File: src/rtl/lfsr_capture_pkg.sv
// Shared types and helpers for the LFSR capture sequencer.
// Holds the FSM state encoding plus popcount and thermometer-code checks on 7-bit values.
package lfsr_capture_pkg;

    typedef enum logic [2:0] {
        IDLE,
        SPIN,
        SETTLE,
        WRITE,
        DONE
    } state_t;

    function automatic logic [2:0] popcount7(input logic [6:0] i_v);
        logic [2:0] w_cnt;
        w_cnt = '0;
        for (int i = 0; i < 7; i++) begin
            w_cnt = w_cnt + {2'b00, i_v[i]};
        end
        return w_cnt;
    endfunction

    // A nonzero thermometer code is 2**k-1, so v+1 shares no set bit with v.
    function automatic logic is_thermo(input logic [6:0] i_v);
        logic [7:0] w_ext;
        logic [7:0] w_inc;
        w_ext = {1'b0, i_v};
        w_inc = w_ext + 8'd1;
        return (i_v != 7'd0) && ((w_inc & w_ext) == 8'd0);
    endfunction

endpackage

File: src/rtl/lfsr_capture_spin_cnt.sv
// Loadable down-counter that times how long the generator runs per word.
// o_expire flags the last cycle of the run (count of one).
module lfsr_capture_spin_cnt #(
    parameter int SPIN_W = 8
) (
    input  logic              i_clk,
    input  logic              i_reset,
    input  logic              i_load,
    input  logic [SPIN_W-1:0] i_load_val,
    input  logic              i_dec,
    output logic              o_expire
);

    logic [SPIN_W-1:0] r_count;

    always_ff @(posedge i_clk) begin
        if (i_reset) begin
            r_count <= '0;
        end else if (i_load) begin
            r_count <= i_load_val;
        end else if (i_dec && (r_count != '0)) begin
            r_count <= r_count - SPIN_W'(1);
        end
    end

    assign o_expire = (r_count == SPIN_W'(1));

endmodule

File: src/rtl/lfsr_capture_sequencer.sv
// Runs the thermometer random generator, freezes it, and writes NUM_WORDS captured values to memory.
// Define LFSR_CAPTURE_CHECK_EN to reject non-thermometer captures and raise a sticky o_chk_err.
//
// state  | meaning
// IDLE   | generator frozen, waiting for i_start
// SPIN   | generator running until the spin counter expires or i_capture_req
// SETTLE | generator frozen for one cycle, value latched at the end
// WRITE  | write request held until the memory accepts it
// DONE   | one-cycle completion pulse
module lfsr_capture_sequencer #(
    parameter int DATA_W    = 7,
    parameter int ADDR_W    = 4,
    parameter int NUM_WORDS = 16,
    parameter int SPIN_W    = 8,
    parameter int SUM_W     = ADDR_W + 3
) (
    input  logic              i_clk,
    input  logic              i_reset,
    input  logic              i_start,
    input  logic [SPIN_W-1:0] i_spin_len,
    input  logic              i_capture_req,
    input  logic [DATA_W-1:0] i_rnd_value,
    output logic              o_rnd_stop,
    output logic              o_mem_wr_valid,
    input  logic              i_mem_wr_ready,
    output logic [ADDR_W-1:0] o_mem_wr_addr,
    output logic [DATA_W-1:0] o_mem_wr_data,
    output logic              o_busy,
    output logic              o_done,
    output logic [SUM_W-1:0]  o_level_sum,
    output logic              o_chk_err
);

    import lfsr_capture_pkg::*;

    state_t            r_state;
    logic              r_rnd_stop;
    logic              r_valid;
    logic              r_busy;
    logic              r_done;
    logic              r_chk_err;
    logic [ADDR_W-1:0] r_addr;
    logic [DATA_W-1:0] r_data;
    logic [SUM_W-1:0]  r_level_sum;

    logic [SPIN_W-1:0] w_spin_load_val;
    logic              w_hs;
    logic              w_last;
    logic              w_data_ok;
    logic              w_load;
    logic              w_dec;
    logic              w_expire;

    assign w_spin_load_val = (i_spin_len == '0) ? SPIN_W'(1) : i_spin_len;
    assign w_hs            = (r_state == WRITE) && i_mem_wr_ready;
    assign w_last          = (r_addr == ADDR_W'(NUM_WORDS - 1));

`ifdef LFSR_CAPTURE_CHECK_EN
    assign w_data_ok = is_thermo(7'(i_rnd_value));
`else
    assign w_data_ok = 1'b1;
`endif

    // Every entry into SPIN reloads the counter from the live i_spin_len.
    assign w_load = ((r_state == IDLE) && i_start)
                  || (w_hs && !w_last)
                  || ((r_state == SETTLE) && !w_data_ok);
    assign w_dec  = (r_state == SPIN);

    lfsr_capture_spin_cnt #(
        .SPIN_W (SPIN_W)
    ) u_spin_cnt (
        .i_clk      (i_clk),
        .i_reset    (i_reset),
        .i_load     (w_load),
        .i_load_val (w_spin_load_val),
        .i_dec      (w_dec),
        .o_expire   (w_expire)
    );

    always_ff @(posedge i_clk) begin
        if (i_reset) begin
            r_state     <= IDLE;
            r_rnd_stop  <= 1'b1;
            r_valid     <= 1'b0;
            r_busy      <= 1'b0;
            r_done      <= 1'b0;
            r_chk_err   <= 1'b0;
            r_addr      <= '0;
            r_data      <= '0;
            r_level_sum <= '0;
        end else begin
            case (r_state)
                IDLE: begin
                    if (i_start) begin
                        r_state     <= SPIN;
                        r_rnd_stop  <= 1'b0;
                        r_busy      <= 1'b1;
                        r_addr      <= '0;
                        r_level_sum <= '0;
                    end
                end
                SPIN: begin
                    if (w_expire || i_capture_req) begin
                        r_state    <= SETTLE;
                        r_rnd_stop <= 1'b1;
                    end
                end
                SETTLE: begin
                    if (w_data_ok) begin
                        r_data  <= i_rnd_value;
                        r_valid <= 1'b1;
                        r_state <= WRITE;
                    end else begin
                        r_chk_err  <= 1'b1;
                        r_rnd_stop <= 1'b0;
                        r_state    <= SPIN;
                    end
                end
                WRITE: begin
                    if (i_mem_wr_ready) begin
                        r_valid     <= 1'b0;
                        r_level_sum <= r_level_sum + SUM_W'(popcount7(7'(r_data)));
                        if (w_last) begin
                            r_done  <= 1'b1;
                            r_state <= DONE;
                        end else begin
                            r_addr     <= r_addr + ADDR_W'(1);
                            r_rnd_stop <= 1'b0;
                            r_state    <= SPIN;
                        end
                    end
                end
                DONE: begin
                    r_done  <= 1'b0;
                    r_busy  <= 1'b0;
                    r_state <= IDLE;
                end
                default: begin
                    r_state <= IDLE;
                end
            endcase
        end
    end

    assign o_rnd_stop     = r_rnd_stop;
    assign o_mem_wr_valid = r_valid;
    assign o_mem_wr_addr  = r_addr;
    assign o_mem_wr_data  = r_data;
    assign o_busy         = r_busy;
    assign o_done         = r_done;
    assign o_level_sum    = r_level_sum;
    assign o_chk_err      = r_chk_err;

endmodule

File: config.mk
export PLATFORM = ihp-sg13g2
export DESIGN_NAME = lfsr_capture_sequencer
export DESIGN_NICKNAME = d
export VERILOG_FILES = /design/src/rtl/lfsr_capture_pkg.sv /design/src/rtl/lfsr_capture_spin_cnt.sv /design/src/rtl/lfsr_capture_sequencer.sv
export SDC_FILE = /design/constraint.sdc
export NUM_CORES = 1
export LEC_CHECK = 0
export BUFFER_PORTS_ARGS = -buffer_cell sg13g2_buf_2
export CAP_MARGIN = 25
export CORE_MARGIN = 17
export CORE_UTILIZATION = 55
export CTS_CLUSTER_DIAMETER = 100
export DETAILED_ROUTE_END_ITERATION = 8
export PLACE_DENSITY_LB_ADDON = 0.08
export SETUP_SLACK_MARGIN = 0.15
export SYNTH_ARGS = -nofsm -noshare
export SYNTH_HDL_FRONTEND = slang
export SYNTH_SLANG_ARGS = --single-unit
File: constraint.sdc
create_clock -name i_clk -period 1.8 [get_ports i_clk]
set_clock_uncertainty 0.05 [all_clocks]
set_input_delay 0.36 -clock i_clk [delete_from_list [all_inputs] [get_ports i_clk]]
set_output_delay 0.36 -clock i_clk [all_outputs]
set_load 0.02 [all_outputs]
After elaboration in Yosys (flattened, before gate mapping)
Index checks and enable logic that the tools add are counted.

storage, ports and cells
  bits of input ports = 20
  bits in writable memories = 0
  bits in latches = 0
  memory bits (read-only) = 0
  word-level logic and storage cells = 79
  memories = 0
  output and inout port bits = 23
  register bits = 33

operators by class
  bitwise gates (word level) = 0
  reduce and logical (&&, ||, !) cells = 23
  add/subtract/negate cells = 9
  shift-type cells = 0
  multipliers = 0
  divide/modulo/power cells = 0
  equality and inequality tests = 11
  order comparisons = 0
  muxes and demuxes = 27

operators with widths
  cell                 count
  $mux 8               3
  $mux 7               2
  $pmux 7 s2           1
  $add 3x1->3          4
  $mux 3               4
  $mux 4               3
  $pmux 3 s4           1
  $ne 2x2->1 const B   5
  $reduce_bool 2->1    5
  $reduce_and 3->1     3
  $eq 8x1->1 const B   1
  $logic_not 8->1      1
  $mux 1               8
  $pmux 4 s2           1
  $reduce_bool 8->1    1
  $sub 8x1->8 const B  1
  $add 7x3->7          1
  $eq 3x2->1 const B   2
  $pmux 1 s2           3
  $reduce_and 5->1     1
  $add 4x1->4 const B  1
  $eq 4x4->1 const B   1
  $logic_and 1x1->1    4
  $reduce_and 2->1     2
  other kinds (10)     11

Depth between registers and ports, before layout
Gate-level depths: netlist (run 1).

  depth in word-level cells = 9
  depth in mapped cells = 9
  mapped depth without buffers = 8

By module
From an unflattened synthesis (run 1), not the netlist that was laid out.

unflattened totals
  cells, all modules = 290
  area total of the unflattened synthesis = 4100.4 µm²

by module, submodules not included
  module                  cells an instance  times used  sequential area each (µm²)  area each (µm²)
  lfsr_capture_sequencer  223                1           1224.7                      3147.8
  lfsr_capture_spin_cnt   67                 1           391.9                       952.6

Worst setup path before layout (run 1)
No wires, ideal clock.

  path type = reg-to-reg
  start point = register r_data[6], in the netlist o_mem_wr_data[6]
  end point = register r_level_sum[4], in the netlist o_level_sum[4]
  arrival = 1.542 ns
  slack = 0.087 ns
  period minus slack after synthesis = 1.713 ns
  library setup time = 0.122 ns
  cell stages (with the launch flop) = 10
  required time = 1.628 ns
  path buffers = 1
  cell sequence = dfrbpq_1 buf_8 xnor2_1 xnor2_1 mux2_2 o21ai_1 a21o_2 nand3_1 a22oi_1 mux2_1

on the way
  word-level cells in the longest chain between the ends = 4

RTL lines
  element                 RTL line                       RTL
  start, declared         lfsr_capture_sequencer.sv:43   logic [DATA_W-1:0] r_data;
  start signal, assigned  lfsr_capture_sequencer.sv:111  r_data <= i_rnd_value;
  $add 3x1->3             lfsr_capture_pkg.sv:17         w_cnt = w_cnt + {2'b00, i_v[i]};
  $add 7x3->7             lfsr_capture_sequencer.sv:123  r_level_sum <= r_level_sum + SUM_W'(popcount7(7'(r_data)));
  $mux 7                  lfsr_capture_sequencer.sv:121  if (i_mem_wr_ready) begin
  $pmux 7 s2              lfsr_capture_sequencer.sv:93   case (r_state)
  end signal, assigned    lfsr_capture_sequencer.sv:123
  end, declared           lfsr_capture_sequencer.sv:44   logic [SUM_W-1:0] r_level_sum;

No other way between the ends. The select of a mux whose other input is x is not followed.
A chain may end at the register's enable or synchronous reset.

Final worst setup path (run 1)
  start point = register r_data[1], in the netlist o_mem_wr_data[1]
  end point = register r_level_sum[5], in the netlist o_level_sum[5]

on the way
  word-level cells in the longest chain between the ends = 9

RTL lines
  element                    RTL line
  $add 1x1->2                lfsr_capture_pkg.sv:17
  $add 2x1->3                lfsr_capture_pkg.sv:17
  $add 3x1->3 (4 in series)  lfsr_capture_pkg.sv:17
  $add 7x3->7                lfsr_capture_sequencer.sv:123
  $mux 7                     lfsr_capture_sequencer.sv:121
  $pmux 7 s2                 lfsr_capture_sequencer.sv:93

No other way between the ends. The select of a mux whose other input is x is not followed.

==> out/metrics.json, run 1 <==
{
  "clock_tree": {
    "ctsLongestPathBuffers": 2,
    "cts.sinks": 33,
    "cts_tree": "done",
    "clockRootBuffer": "sg13g2_buf_4",
    "clkSlewWorstSetupHoldPaths_ps": 40,
    "clock_tree.htree_level_count": 3,
    "ctsHoldBuffers": 0,
    "cts_inserted_buffers": 9,
    "clock_latency_ps": 220
  },
  "logic_synthesis": {
    "synthDominantCellAreaShare_pct": 39.3,
    "ys.warnings.count": 1,
    "synthesis.area_per_instance_sq_um": 13.9,
    "post_synth_instance_area_sq_um": 4120,
    "synth.ff_latch_count": 33,
    "synth-seq-area-share_pct": 39.3,
    "yosys.cell_types.count": 32,
    "synth_instances": 296,
    "dominant_register_cell_in_the_synthesized_netlist": "sg13g2_dfrbpq_1",
    "ys_top_cells_by_count": "sg13g2_dfrbpq_1 (33), sg13g2_nor2_1 (33), sg13g2_a21oi_1 (32)",
    "synth_area_leaders": "sg13g2_dfrbpq_1 (39%), sg13g2_a21oi_1 (7.1%), sg13g2_nor2_1 (5.8%)",
    "post-synth-top-area-cell": "sg13g2_dfrbpq_1"
  },
  "drt": {
    "antenna_violating_nets_post_route": 0,
    "post_drt_via_cell_ratio": 5.59,
    "drc": 0,
    "dr.first_iter.drc_count": 179,
    "num_vias": 2335,
    "wirelength_mm": 8.22,
    "dr.pass1.iters": 4,
    "post_drt_wl_per_cell_um": 19.7
  },
  "sta": {
    "relSlewSlack_pct": 88.7,
    "period_minus_slack_ps": 1650,
    "max_slew.worst_pin.slew_ps": 284,
    "unrepaired_setup_endpoints_after_global_routing": "true",
    "final-setup-viol-count": 0,
    "fin_crit_sh_pct": 91.7,
    "fanout_violations": 0,
    "final-max-slew-violation-count": 0,
    "timing_hold_violations_final": 0,
    "totalNegativeSetupSlack_ps": 0,
    "max_freq_mhz": 606
  },
  "global_route": {
    "grt_usage_pct": 7.93,
    "wire_length_of_the_first_global_routing_pass_mm": 13.1,
    "grt_start_max_net_pins": 9,
    "grt_pass1_vias": 2234,
    "overflow": 0,
    "antenna_found_initial": 0
  },
  "worst_setup_path": {
    "worst-path-max-fanout": 5,
    "endpoint_kind": "register",
    "timing.critical_path.slowest_cell_delay_ps": 200,
    "worstPathRequired_ps": 1860,
    "criticalPathCategory": "reg2reg",
    "cp_cell_sequence": "buf_2 -> xor2_1 -> buf_1 -> buf_1 -> a22oi_1 -> a21oi_2 -> nor3_2 -> buf_2 -> nand3_1 -> a22oi_1 -> mux2_1",
    "cp-start-kind": "register",
    "crit_arrival_ps": 1710,
    "crit_path_top_delay_cell": "sg13g2_dfrbpq_2"
  },
  "floorplan": {
    "effective_utilization_at_floorplan_pct": 57.6,
    "coreArea_sq_um": 7150,
    "well_tap_count": 0,
    "die-width_um": 121,
    "fp.dieH_um": 121,
    "placementRows": 22,
    "number_of_top_level_pins": 43,
    "design.die.area_sq_um": 14500
  },
  "hold_path": {
    "worst_hold_path_type": "in2reg"
  },
  "cells_and_area": {
    "filler_cell_count": 345,
    "multiInputGateArea_sq_um": 2280,
    "final_cell_count_no_fill": 418,
    "postLayoutCellArea_sq_um": 5180,
    "signed_area_change_from_the_synthesized_netlist_to_the_final_layout_pct": 25.8,
    "drive_gt1_share_pct": 17.5,
    "nets": 433,
    "area.sequential_sq_um": 1620,
    "num_antenna_cells": 0
  },
  "placed_design": {
    "dp.cells": 378,
    "dp_hpwl_mm": 6.33,
    "placedInstanceArea_sq_um": 4750,
    "gp_congestion": 0.511,
    "buffer_ports.inserted": 41
  },
  "power_and_ir_drop": {
    "power_per_cell_area_nw_per_um2": 353,
    "leakagePower_uw": 0.150,
    "worst_ir_drop_vdd_v": 0.00702
  },
  "status": {
    "run_status": "completed"
  },
  "run": {
    "max-cap-violations": 0
  }
}
## cell type report
| type | instances | share of cell area [%] |
|---|---|---|
| multi-input cells | 230 | 44.1 |
| repair buffers | 87 | 14.7 |
| flip-flops and latches | 33 | 31.4 |
| clock inverters | 7 | 0.736 |
| clock buffers | 9 | 2.52 |
| tie cells | 34 | 4.77 |
| inverters | 18 | 1.89 |
## worst max-delay path: cells and delay by family, from the launching register on
| family | cells | cell delay (ps) |
|---|---|---|
| buffers and inverters | 4 | 380 |
| AO/OA/AOI/OAI | 3 | 310 |
| AND/OR/NAND/NOR | 2 | 280 |
| flip-flops | 1 | 200 |
| multiplexers | 1 | 180 |
| XOR/XNOR | 1 | 130 |
## worst paths after layout
kind                                 start                             to  slack [ps]  depth (start not counted)
max          o_mem_wr_data[1]$_SDFFE_PP0P_    o_level_sum[5]$_SDFFE_PP0P_         150                         11
min                         i_rnd_value[5]  o_mem_wr_data[5]$_SDFFE_PP0P_         260                          3
min reg2reg            o_done$_SDFFE_PP0P_            o_done$_SDFFE_PP0P_         260                          2
max reg2reg  o_mem_wr_data[1]$_SDFFE_PP0P_    o_level_sum[5]$_SDFFE_PP0P_         150                         11
## layer usage
metal | track usage [%] | wire, um | vias up
Metal1 | - | - | 1270
Metal2 | 21.7 | 4570 | 1004
Metal3 | 11.3 | 3320 | 61
Metal4 | 0 | 330 | 0
Metal5 | 0 | 0 | -
## stage by stage
step	util, %	total power (uW)	setup WS, ps	hold WS (ps)
finish	72.4	1830	150	264
global route	72.4	1920	22.6	238
CTS	69.1	1810	151	253
detailed placement	66.5	1430	125	251
global placement	66.5	1420	175	242
floorplan	-	1340	131	233
## placed cells by master (no fill, tap or decap), drive strengths merged, types with 2 or more instances in the layout
cell    count
xnor2      10
and3        2
nor3       11
nand3b      6
nand4      11
nand3      12
tiehi      33
a221oi      8
inv        25
o21ai      13
and2       14
nand2      31
and4        2
dfrbpq     33
nand2b      9
or2         3
a22oi       9
nor2b       6
buf        96
xor2        3
a21oi      32
a21o        4
nor4        5
nor2       33
mux2        6
## report_power, final
part / switching (uW) / internal [uW]
Sequential: 34.6 / 1060
Combinational: 201 / 156
Clock: 180 / 195
Total: 416 / 1410
## registers in the layout, summed over array words and instances, names as in the netlist
name and flops:
o_busy 1, o_mem_wr_data 7, o_mem_wr_valid 1, r_state 3, o_mem_wr_addr 4, o_level_sum 7, o_done 1, o_rnd_stop 1
u_spin_cnt.r_count 8
## cell families after synthesis
logic type                share of synthesized area [%]
AOI/OAI and AO/OA                                  16.4
DFF                                                39.3
xor gates and xnor gates                           4.59
muxes                                              2.73
and+or+nand+nor                                    31.0
buffers and inverters                              5.60
other                                             0.353
## timing repair
item	CTS	global route
setup buffers	2	22
pin swaps	3	20
setup endpoints to repair	4	7
resized for setup	2	18
(Power assumes the default switching activity.)
==> run 2: changes to the inputs <==
PLACE_DENSITY = 0.9   (was unset)
PLACE_DENSITY_LB_ADDON = unset   (was 0.08)
==> run 2 against run 1 <==
Cell count rose by 1.7%. Highest routed layer is now Metal5. Critical endpoint is now o_level_sum[6]$_SDFFE_PP0P_. Via count up 8.4%. Core utilization grew 1.3 points. Largest power group unchanged.
==> out/metrics.json, run 2 (synthesis gave the netlist of run 1 again) <==
{
  "worst_setup_path": {
    "worstPathRequired": {"value": 1860, "unit": "ps", "change": "about the same"},
    "regToRegSetupSlack": {"value": 90, "unit": "ps", "change": "was 150 ps"},
    "worst-path-max-fanout": {"value": 5, "change": "unchanged"},
    "path_common_cell": "sg13g2_xnor2_1",
    "timing.critical_path.slowest_cell_delay": {"value": 200, "unit": "ps", "change": "about the same"},
    "crit_arrival": {"value": 1770, "unit": "ps", "change": "was 1710 ps"},
    "worstSetupStartpoint": {"value": "o_mem_wr_data[6]$_SDFFE_PP0P_", "change": "was o_mem_wr_data[1]$_SDFFE_PP0P_"},
    "startpoint_of_the_most_critical_register_to_register_path": {"value": "o_mem_wr_data[6]$_SDFFE_PP0P_", "change": "was o_mem_wr_data[1]$_SDFFE_PP0P_"},
    "crit_path_top_delay_cell": {"value": "sg13g2_dfrbpq_2", "change": "unchanged"},
    "criticalPathCategory": {"value": "reg2reg", "change": "unchanged"},
    "crit_end": {"value": "o_level_sum[6]$_SDFFE_PP0P_", "change": "was o_level_sum[5]$_SDFFE_PP0P_"},
    "endpoint_kind": {"value": "register", "change": "unchanged"},
    "cp-start-kind": {"value": "register", "change": "unchanged"},
    "rr_endpoint": {"value": "o_level_sum[6]$_SDFFE_PP0P_", "change": "was o_level_sum[5]$_SDFFE_PP0P_"},
    "worstRegToRegCells": {"value": 9, "change": "was 11"},
    "cp_cell_sequence": {"value": "xnor2_1 -> xnor2_1 -> buf_2 -> mux2_2 -> o21ai_1 -> a21o_2 -> nand3_1 -> a22oi_1 -> mux2_1", "change": "was buf_2 -> xor2_1 -> buf_1 -> buf_1 -> a22oi_1 -> a21oi_2 -> nor3_2 -> buf_2 -> nand3_1 -> a22oi_1 -> mux2_1"}
  },
  "global_route": {
    "wire_length_of_the_first_global_routing_pass": {"value": 13.8, "unit": "mm", "change": "was 13.1 mm"},
    "antenna_found_initial": {"value": 0, "change": "unchanged"},
    "grt_usage": {"value": 8.48, "unit": "%", "change": "was 7.93%"},
    "grt_pass1_vias": {"value": 2281, "change": "was 2234"},
    "overflow": {"value": 0, "change": "unchanged"},
    "grt_start_max_net_pins": {"value": 9, "change": "unchanged"}
  },
  "cells_and_area": {
    "layout.cells.most_common": {"value": "sg13g2_buf_2", "change": "unchanged"},
    "drive_gt1_share": {"value": 19.1, "unit": "%", "change": "was 17.5%"},
    "final_cell_count_no_fill": {"value": 425, "change": "was 418"},
    "signed_area_change_from_the_synthesized_netlist_to_the_final_layout": {"value": 28.1, "unit": "%", "change": "was 25.8%"},
    "layout_common_cells": {"value": "sg13g2_buf_2 (51), sg13g2_buf_1 (38), sg13g2_nor2_1 (33), sg13g2_tiehi (33), sg13g2_a21oi_1 (30)", "change": "was sg13g2_buf_2 (45), sg13g2_buf_1 (37), sg13g2_nor2_1 (33), sg13g2_tiehi (33), sg13g2_nand2_1 (31)"},
    "largest_register": {"value": "u_spin_cnt.r_count", "change": "unchanged"},
    "num_antenna_cells": {"value": 0, "change": "unchanged"},
    "largest_register_ffs": {"value": 8, "change": "unchanged"},
    "nets": {"value": 440, "change": "was 433"}
  },
  "power_and_ir_drop": {
    "worst_ir_drop_vdd": {"value": 0.00436, "unit": "V", "change": "was 0.00702 V"},
    "leakagePower": {"value": 0.145, "unit": "uW", "change": "was 0.150 uW"},
    "power_per_cell_area": {"value": 353, "unit": "nW/um^2", "change": "about the same"}
  },
  "status": {
    "run_status": {"value": "completed", "change": "unchanged"}
  },
  "run": {
    "max-cap-violations": {"value": 0, "change": "unchanged"}
  },
  "sta": {
    "max_slew.worst_pin.slew": {"value": 266, "unit": "ps", "change": "was 284 ps"},
    "fanout_violations": {"value": 0, "change": "unchanged"},
    "fin_crit_sh": {"value": 94.8, "unit": "%", "change": "was 91.7%"},
    "final-max-slew-violation-count": {"value": 0, "change": "unchanged"},
    "final_critical_path_setup_slack": {"value": 93.5, "unit": "ps", "change": "was 150 ps"},
    "unrepaired_setup_endpoints_after_global_routing": {"value": "true", "change": "unchanged"},
    "final-setup-viol-count": {"value": 0, "change": "unchanged"},
    "period_minus_slack": {"value": 1710, "unit": "ps", "change": "was 1650 ps"},
    "timing_hold_violations_final": {"value": 0, "change": "unchanged"},
    "max_freq": {"value": 586, "unit": "MHz", "change": "was 606 MHz"},
    "relSlewSlack": {"value": 89.4, "unit": "%", "change": "was 88.7%"},
    "totalNegativeSetupSlack": {"value": 0, "unit": "ps", "change": "unchanged"}
  },
  "drt": {
    "wirelength": {"value": 9.18, "unit": "mm", "change": "was 8.22 mm"},
    "dr.pass1.iters": {"value": 4, "change": "unchanged"},
    "num_vias": {"value": 2531, "change": "was 2335"},
    "post_drt_via_cell_ratio": {"value": 5.96, "change": "was 5.59"},
    "post_drt_wl_per_cell": {"value": 21.6, "unit": "um", "change": "was 19.7 um"},
    "dr.first_iter.drc_count": {"value": 202, "change": "was 179"},
    "antenna_violating_nets_post_route": {"value": 0, "change": "unchanged"},
    "drc": {"value": 0, "change": "unchanged"}
  },
  "clock_tree": {
    "cts_inserted_buffers": {"value": 9, "change": "unchanged"},
    "clockRootBuffer": {"value": "sg13g2_buf_4", "change": "unchanged"},
    "cts_tree": {"value": "done", "change": "unchanged"},
    "ctsLongestPathBuffers": {"value": 2, "change": "unchanged"},
    "clock_tree.htree_level_count": {"value": 3, "change": "unchanged"},
    "clkSlewWorstSetupHoldPaths": {"value": 40, "unit": "ps", "change": "about the same"},
    "clock_latency": {"value": 230, "unit": "ps", "change": "was 220 ps"},
    "cts.sinks": {"value": 33, "change": "unchanged"},
    "ctsHoldBuffers": {"value": 0, "change": "unchanged"}
  },
  "floorplan": {
    "number_of_top_level_pins": {"value": 43, "change": "unchanged"},
    "fp.dieH": {"value": 121, "unit": "um", "change": "unchanged"},
    "effective_utilization_at_floorplan": {"value": 57.6, "unit": "%", "change": "unchanged"},
    "design.die.area": {"value": 14500, "unit": "sq um", "change": "unchanged"},
    "placementRows": {"value": 22, "change": "unchanged"},
    "well_tap_count": {"value": 0, "change": "unchanged"},
    "die-width": {"value": 121, "unit": "um", "change": "unchanged"},
    "coreArea": {"value": 7150, "unit": "sq um", "change": "unchanged"}
  },
  "placed_design": {
    "gp_congestion": {"value": 0.476, "change": "was 0.511"},
    "detailedPlace.worstSlack": {"value": 13.8, "unit": "ps", "change": "was 125 ps"},
    "buffer_ports.inserted": {"value": 41, "change": "unchanged"},
    "dp.cells": {"value": 377, "change": "was 378"},
    "dp_hpwl": {"value": 6.61, "unit": "mm", "change": "was 6.33 mm"}
  },
  "hold_path": {
    "worst_hold_path_type": {"value": "in2reg", "change": "unchanged"}
  }
}
==> run 2: stage by stage <==
stage / hold slack (ps) / total power, uW / area, sq um / util, %
finish: 254 / 1860 / 5270 / 73.8
global route: 228 / 1940 / 5270 / 73.8
CTS: 247 / 1830 / 5030 / 70.4
detailed placement: 250 / 1430 / 4740 / 66.4
global placement: 245 / 1420 / 4740 / 66.4
floorplan: 233 / 1340 / 4350 / -
==> run 2: how the worst min path moves through the flow <==
stage,cells past startpoint,slack (ps),from,end
2_1_floorplan,2,230,u_spin_cnt.r_count[7]$_SDFFE_PP0P_,u_spin_cnt.r_count[7]$_SDFFE_PP0P_
6_report,3,250,i_rnd_value[4],o_mem_wr_data[4]$_SDFFE_PP0P_
3_5_place_dp,2,250,u_spin_cnt.r_count[7]$_SDFFE_PP0P_,u_spin_cnt.r_count[7]$_SDFFE_PP0P_
5_1_grt,3,230,i_rnd_value[4],o_mem_wr_data[4]$_SDFFE_PP0P_
3_3_place_gp,2,250,u_spin_cnt.r_count[7]$_SDFFE_PP0P_,u_spin_cnt.r_count[7]$_SDFFE_PP0P_
4_1_cts,3,250,i_rnd_value[4],o_mem_wr_data[4]$_SDFFE_PP0P_
==> run 2: per-layer routing <==
metal / share of wire (%) / GRT usage (%) / up-vias / wire (um)
Metal2: 56 / 23.9 / 1139 / 5120
Metal3: 37 / 11.4 / 111 / 3400
Metal5: 0.25 / 0 / - / 23
Metal4: 7.0 / 0.197 / 2 / 643
Metal1: - / - / 1279 / -
==> run 2: area by class of cell <==
type,instances,area [sq um]
sequential,33,1630
tie,34,247
fill,348,1870
multi-input combinational,230,2290
timing repair buffer,94,847
inverter,18,98.0
clock inverter,7,38.1
clock buffer,9,131
==> run 2: timing repair <==
action / CTS / global route
gates resized for setup: 5 / 23
setup buffers: 13 / 19
pin swaps: 8 / 22
endpoints found under the setup margin: 6 / 7
==> run 2: critical path, delay by kind of cell, from the launching register on <==
kind	cells	cell delay, ps
multiplexers	2	400
AND/OR/NAND/NOR	1	150
flip-flops	1	200
buffers and inverters	1	110
XOR/XNOR	2	210
AO/OA/AOI/OAI	3	470
==> run 2: power by group <==
part           total (uW)  switching, uW  internal (uW)
sequential           1100           37.1           1060
combinational         377            208            169
clock                 384            189            195
==> run 3: changes to the inputs <==
==> constraint.sdc (replaced) <==
create_clock -name i_clk -period 1.8 [get_ports i_clk]
set_clock_uncertainty 0.05 [all_clocks]
set_input_delay 0.18 -clock i_clk [delete_from_list [all_inputs] [get_ports i_clk]]
set_output_delay 0.18 -clock i_clk [all_outputs]
set_load 0.02 [all_outputs]
==> run 3 against run 2 <==
Combinational power fell by 10%. Fmax rose by 4.2%. Critical path depth fell by 1. Die area did not move. Non-clock buffer count fell by 21. Register-to-register slack improved by 70 ps. Sequential cell count did not move. Wire length fell by 9.2%.
==> out/metrics.json, run 3 (synthesis gave the netlist of run 1 again) <==
{
  "worst_setup_path": {
    "critical_path.n_buffers_inverters": {"value": 0, "change": "was 1"},
    "crit_family": {"value": "compound AO/OA/AOI/OAI gates", "change": "unchanged"},
    "cp-start-kind": {"value": "register", "change": "unchanged"},
    "cp_cell_sequence": {"value": "xnor2_1 -> xnor2_1 -> mux2_2 -> o21ai_1 -> a21o_2 -> nand3_1 -> a22oi_1 -> mux2_1", "change": "was xnor2_1 -> xnor2_1 -> buf_2 -> mux2_2 -> o21ai_1 -> a21o_2 -> nand3_1 -> a22oi_1 -> mux2_1"},
    "worstPathRequired": {"value": 1850, "unit": "ps", "change": "was 1860 ps"},
    "crit_arrival": {"value": 1690, "unit": "ps", "change": "was 1770 ps"},
    "criticalPathCategory": {"value": "reg2reg", "change": "unchanged"},
    "path_common_cell": {"value": "sg13g2_xnor2_1", "change": "unchanged"},
    "worst-path-max-fanout": {"value": 4, "change": "was 5"},
    "timing.critical_path.slowest_cell_delay": {"value": 240, "unit": "ps", "change": "was 200 ps"},
    "crit_path_top_delay_cell": {"value": "sg13g2_mux2_2", "change": "was sg13g2_dfrbpq_2"},
    "endpoint_kind": {"value": "register", "change": "unchanged"}
  },
  "clock_tree": {
    "clock_tree.htree_level_count": {"value": 3, "change": "unchanged"},
    "ctsHoldBuffers": {"value": 0, "change": "unchanged"},
    "cts.sinks": {"value": 33, "change": "unchanged"},
    "clockRootBuffer": {"value": "sg13g2_buf_4", "change": "unchanged"},
    "cts_inserted_buffers": {"value": 9, "change": "unchanged"},
    "cts_tree": {"value": "done", "change": "unchanged"},
    "ctsLongestPathBuffers": {"value": 2, "change": "unchanged"},
    "clock_latency": {"value": 220, "unit": "ps", "change": "was 230 ps"},
    "clkSlewWorstSetupHoldPaths": {"value": 40, "unit": "ps", "change": "about the same"}
  },
  "placed_design": {
    "dp_hpwl": {"value": 6.39, "unit": "mm", "change": "was 6.61 mm"},
    "gp_congestion": {"value": 0.477, "change": "was 0.476"},
    "buffer_ports.inserted": {"value": 41, "change": "unchanged"}
  },
  "cells_and_area": {
    "layout.cells.most_common": {"value": "sg13g2_buf_2", "change": "unchanged"},
    "largest_register_ffs": {"value": 8, "change": "unchanged"},
    "drive_gt1_share": {"value": 18.3, "unit": "%", "change": "was 19.1%"},
    "signed_area_change_from_the_synthesized_netlist_to_the_final_layout": {"value": 22.8, "unit": "%", "change": "was 28.1%"},
    "nets": {"value": 419, "change": "was 440"},
    "layout_common_cells": {"value": "sg13g2_buf_2 (49), sg13g2_nor2_1 (33), sg13g2_tiehi (33)", "change": "was sg13g2_buf_2 (51), sg13g2_buf_1 (38), sg13g2_nor2_1 (33), sg13g2_tiehi (33), sg13g2_a21oi_1 (30)"},
    "largest_register": {"value": "u_spin_cnt.r_count", "change": "unchanged"},
    "num_antenna_cells": {"value": 0, "change": "unchanged"}
  },
  "drt": {
    "drc": {"value": 0, "change": "unchanged"},
    "topRoutingLayerUsed": {"value": "Metal4", "change": "was Metal5"},
    "detailroute.wirelength.metal4": {"value": 379, "unit": "um", "change": "was 643 um"},
    "num_vias": {"value": 2342, "change": "was 2531"},
    "dr.first_iter.drc_count": {"value": 221, "change": "was 202"},
    "post_drt_wl_per_cell": {"value": 20.6, "unit": "um", "change": "was 21.6 um"},
    "routed-wl-metal3": {"value": 3.25, "unit": "mm", "change": "was 3.40 mm"},
    "dr.pass1.iters": {"value": 4, "change": "unchanged"},
    "antenna_violating_nets_post_route": {"value": 0, "change": "unchanged"},
    "metal2Wirelength": {"value": 4.71, "unit": "mm", "change": "was 5.12 mm"},
    "wirelength": {"value": 8.34, "unit": "mm", "change": "was 9.18 mm"},
    "post_drt_via_cell_ratio": {"value": 5.80, "change": "was 5.96"}
  },
  "power_and_ir_drop": {
    "p_sw_share": {"value": 22.8, "unit": "%", "change": "was 23.4%"},
    "power_per_cell_area": {"value": 359, "unit": "nW/um^2", "change": "was 353 nW/um^2"},
    "fraction_of_power_consumed_by_sequential_logic": {"value": 60.5, "unit": "%", "change": "was 59.1%"},
    "report.power.total": {"value": 1820, "unit": "uW", "change": "was 1860 uW"},
    "netSwitchingPower": {"value": 414, "unit": "uW", "change": "was 435 uW"},
    "worst_ir_drop_vdd": {"value": 0.00452, "unit": "V", "change": "was 0.00436 V"},
    "intPower": {"value": 1400, "unit": "uW", "change": "was 1430 uW"},
    "leakagePower": {"value": 0.156, "unit": "uW", "change": "was 0.145 uW"},
    "comb_power_share": {"value": 18.7, "unit": "%", "change": "was 20.2%"},
    "clock_power_share": {"value": 20.9, "unit": "%", "change": "was 20.6%"}
  },
  "global_route": {
    "overflow": {"value": 0, "change": "unchanged"},
    "grt_usage": {"value": 7.79, "unit": "%", "change": "was 8.48%"},
    "grt_start_max_net_pins": {"value": 9, "change": "unchanged"},
    "wire_length_of_the_first_global_routing_pass": {"value": 13.0, "unit": "mm", "change": "was 13.8 mm"},
    "grt_pass1_vias": {"value": 2250, "change": "was 2281"},
    "antenna_found_initial": {"value": 0, "change": "unchanged"}
  },
  "floorplan": {
    "placementRows": {"value": 22, "change": "unchanged"},
    "number_of_top_level_pins": {"value": 43, "change": "unchanged"},
    "die-width": {"value": 121, "unit": "um", "change": "unchanged"},
    "well_tap_count": {"value": 0, "change": "unchanged"},
    "fp.dieH": {"value": 121, "unit": "um", "change": "unchanged"},
    "coreArea": {"value": 7150, "unit": "sq um", "change": "unchanged"},
    "effective_utilization_at_floorplan": {"value": 57.6, "unit": "%", "change": "unchanged"},
    "design.die.area": {"value": 14500, "unit": "sq um", "change": "unchanged"}
  },
  "sta": {
    "fin_crit_sh": {"value": 91.0, "unit": "%", "change": "was 94.8%"},
    "final-max-slew-violation-count": {"value": 0, "change": "unchanged"},
    "max_slew.worst_pin.slew": {"value": 269, "unit": "ps", "change": "was 266 ps"},
    "totalNegativeSetupSlack": {"value": 0, "unit": "ps", "change": "unchanged"},
    "period_minus_slack": {"value": 1640, "unit": "ps", "change": "was 1710 ps"},
    "unrepaired_setup_endpoints_after_global_routing": {"value": "true", "change": "unchanged"},
    "timing_hold_violations_final": {"value": 0, "change": "unchanged"},
    "relSlewSlack": {"value": 89.3, "unit": "%", "change": "was 89.4%"},
    "holdWs": {"value": 89.6, "unit": "ps", "change": "was 254 ps"},
    "final-setup-viol-count": {"value": 0, "change": "unchanged"},
    "max_freq": {"value": 611, "unit": "MHz", "change": "was 586 MHz"},
    "fanout_violations": {"value": 0, "change": "unchanged"}
  },
  "run": {
    "max-cap-violations": {"value": 0, "change": "unchanged"}
  },
  "status": {
    "run_status": {"value": "completed", "change": "unchanged"}
  },
  "hold_path": {
    "worst_hold_path_type": {"value": "in2reg", "change": "unchanged"}
  }
}
## run 3: changes by cell type in the layout (fill, tap and decap cells not counted)
cell / delta
sg13g2_buf_1: -17
sg13g2_buf_8: -4
sg13g2_a21oi_1: +2
sg13g2_a21oi_2: -2
sg13g2_buf_2: -2
sg13g2_buf_4: +2
sg13g2_nand2_1: +1
sg13g2_nand2_2: -1
sg13g2_nor2b_1: +1
sg13g2_nor2b_2: -1
sg13g2_nor3_1: -1
sg13g2_nor3_2: +1
## run 3: power by group through the flow
| stage | Combinational [uW] | Sequential (uW) | Clock, uW |
|---|---|---|---|
| floorplan | 231 | 1110 | 0 |
| global placement | 307 | 1110 | 0 |
| detailed placement | 319 | 1110 | 0 |
| CTS | 323 | 1100 | 389 |
| global route | 379 | 1100 | 418 |
| finish | 339 | 1100 | 379 |
## run 3: final timing paths
check	slack (ps)	start	depth (start not counted)	end
worst max-delay path	160	o_mem_wr_data[6]$_SDFFE_PP0P_	8	o_level_sum[5]$_SDFFE_PP0P_
worst min register to register	260	o_busy$_SDFFE_PP0P_	2	o_busy$_SDFFE_PP0P_
worst max register to register	160	o_mem_wr_data[6]$_SDFFE_PP0P_	8	o_level_sum[5]$_SDFFE_PP0P_
worst min-delay path	90	i_reset	2	r_state[0]$_SDFFE_PP0P_
## run 3: area by class of cell
type                       instances  area, sq um
timing repair buffer              73          640
multi-input combinational        230         2280
clock inverter                     7         38.1
inverter                          18         98.0
sequential                        33         1630
fill                             361         2090
clock buffer                       9          131
tie                               34          247
## run 3: per-layer routing
layer	vias to the layer above	global-route usage, %
Metal1	1234	-
Metal2	1027	21.7
Metal3	81	10.5
Metal4	0	0.460
Metal5	-	0
## run 3: timing repair
action                     CTS  global route
pin swaps                    2             9
gates resized for setup      5            11
setup buffers                2            11
setup endpoints to repair    6             6
## run 3: metrics by stage
stage	setup slack [ps]	util, %	cells	area (sq um)
6_report	163	70.7	404	5050
5_1_grt	50.8	70.7	404	5050
4_1_cts	130	68.9	393	4920
3_5_place_dp	45.5	66.2	375	4730
3_3_place_gp	160	66.2	375	4730
2_1_floorplan	131	-	328	4350
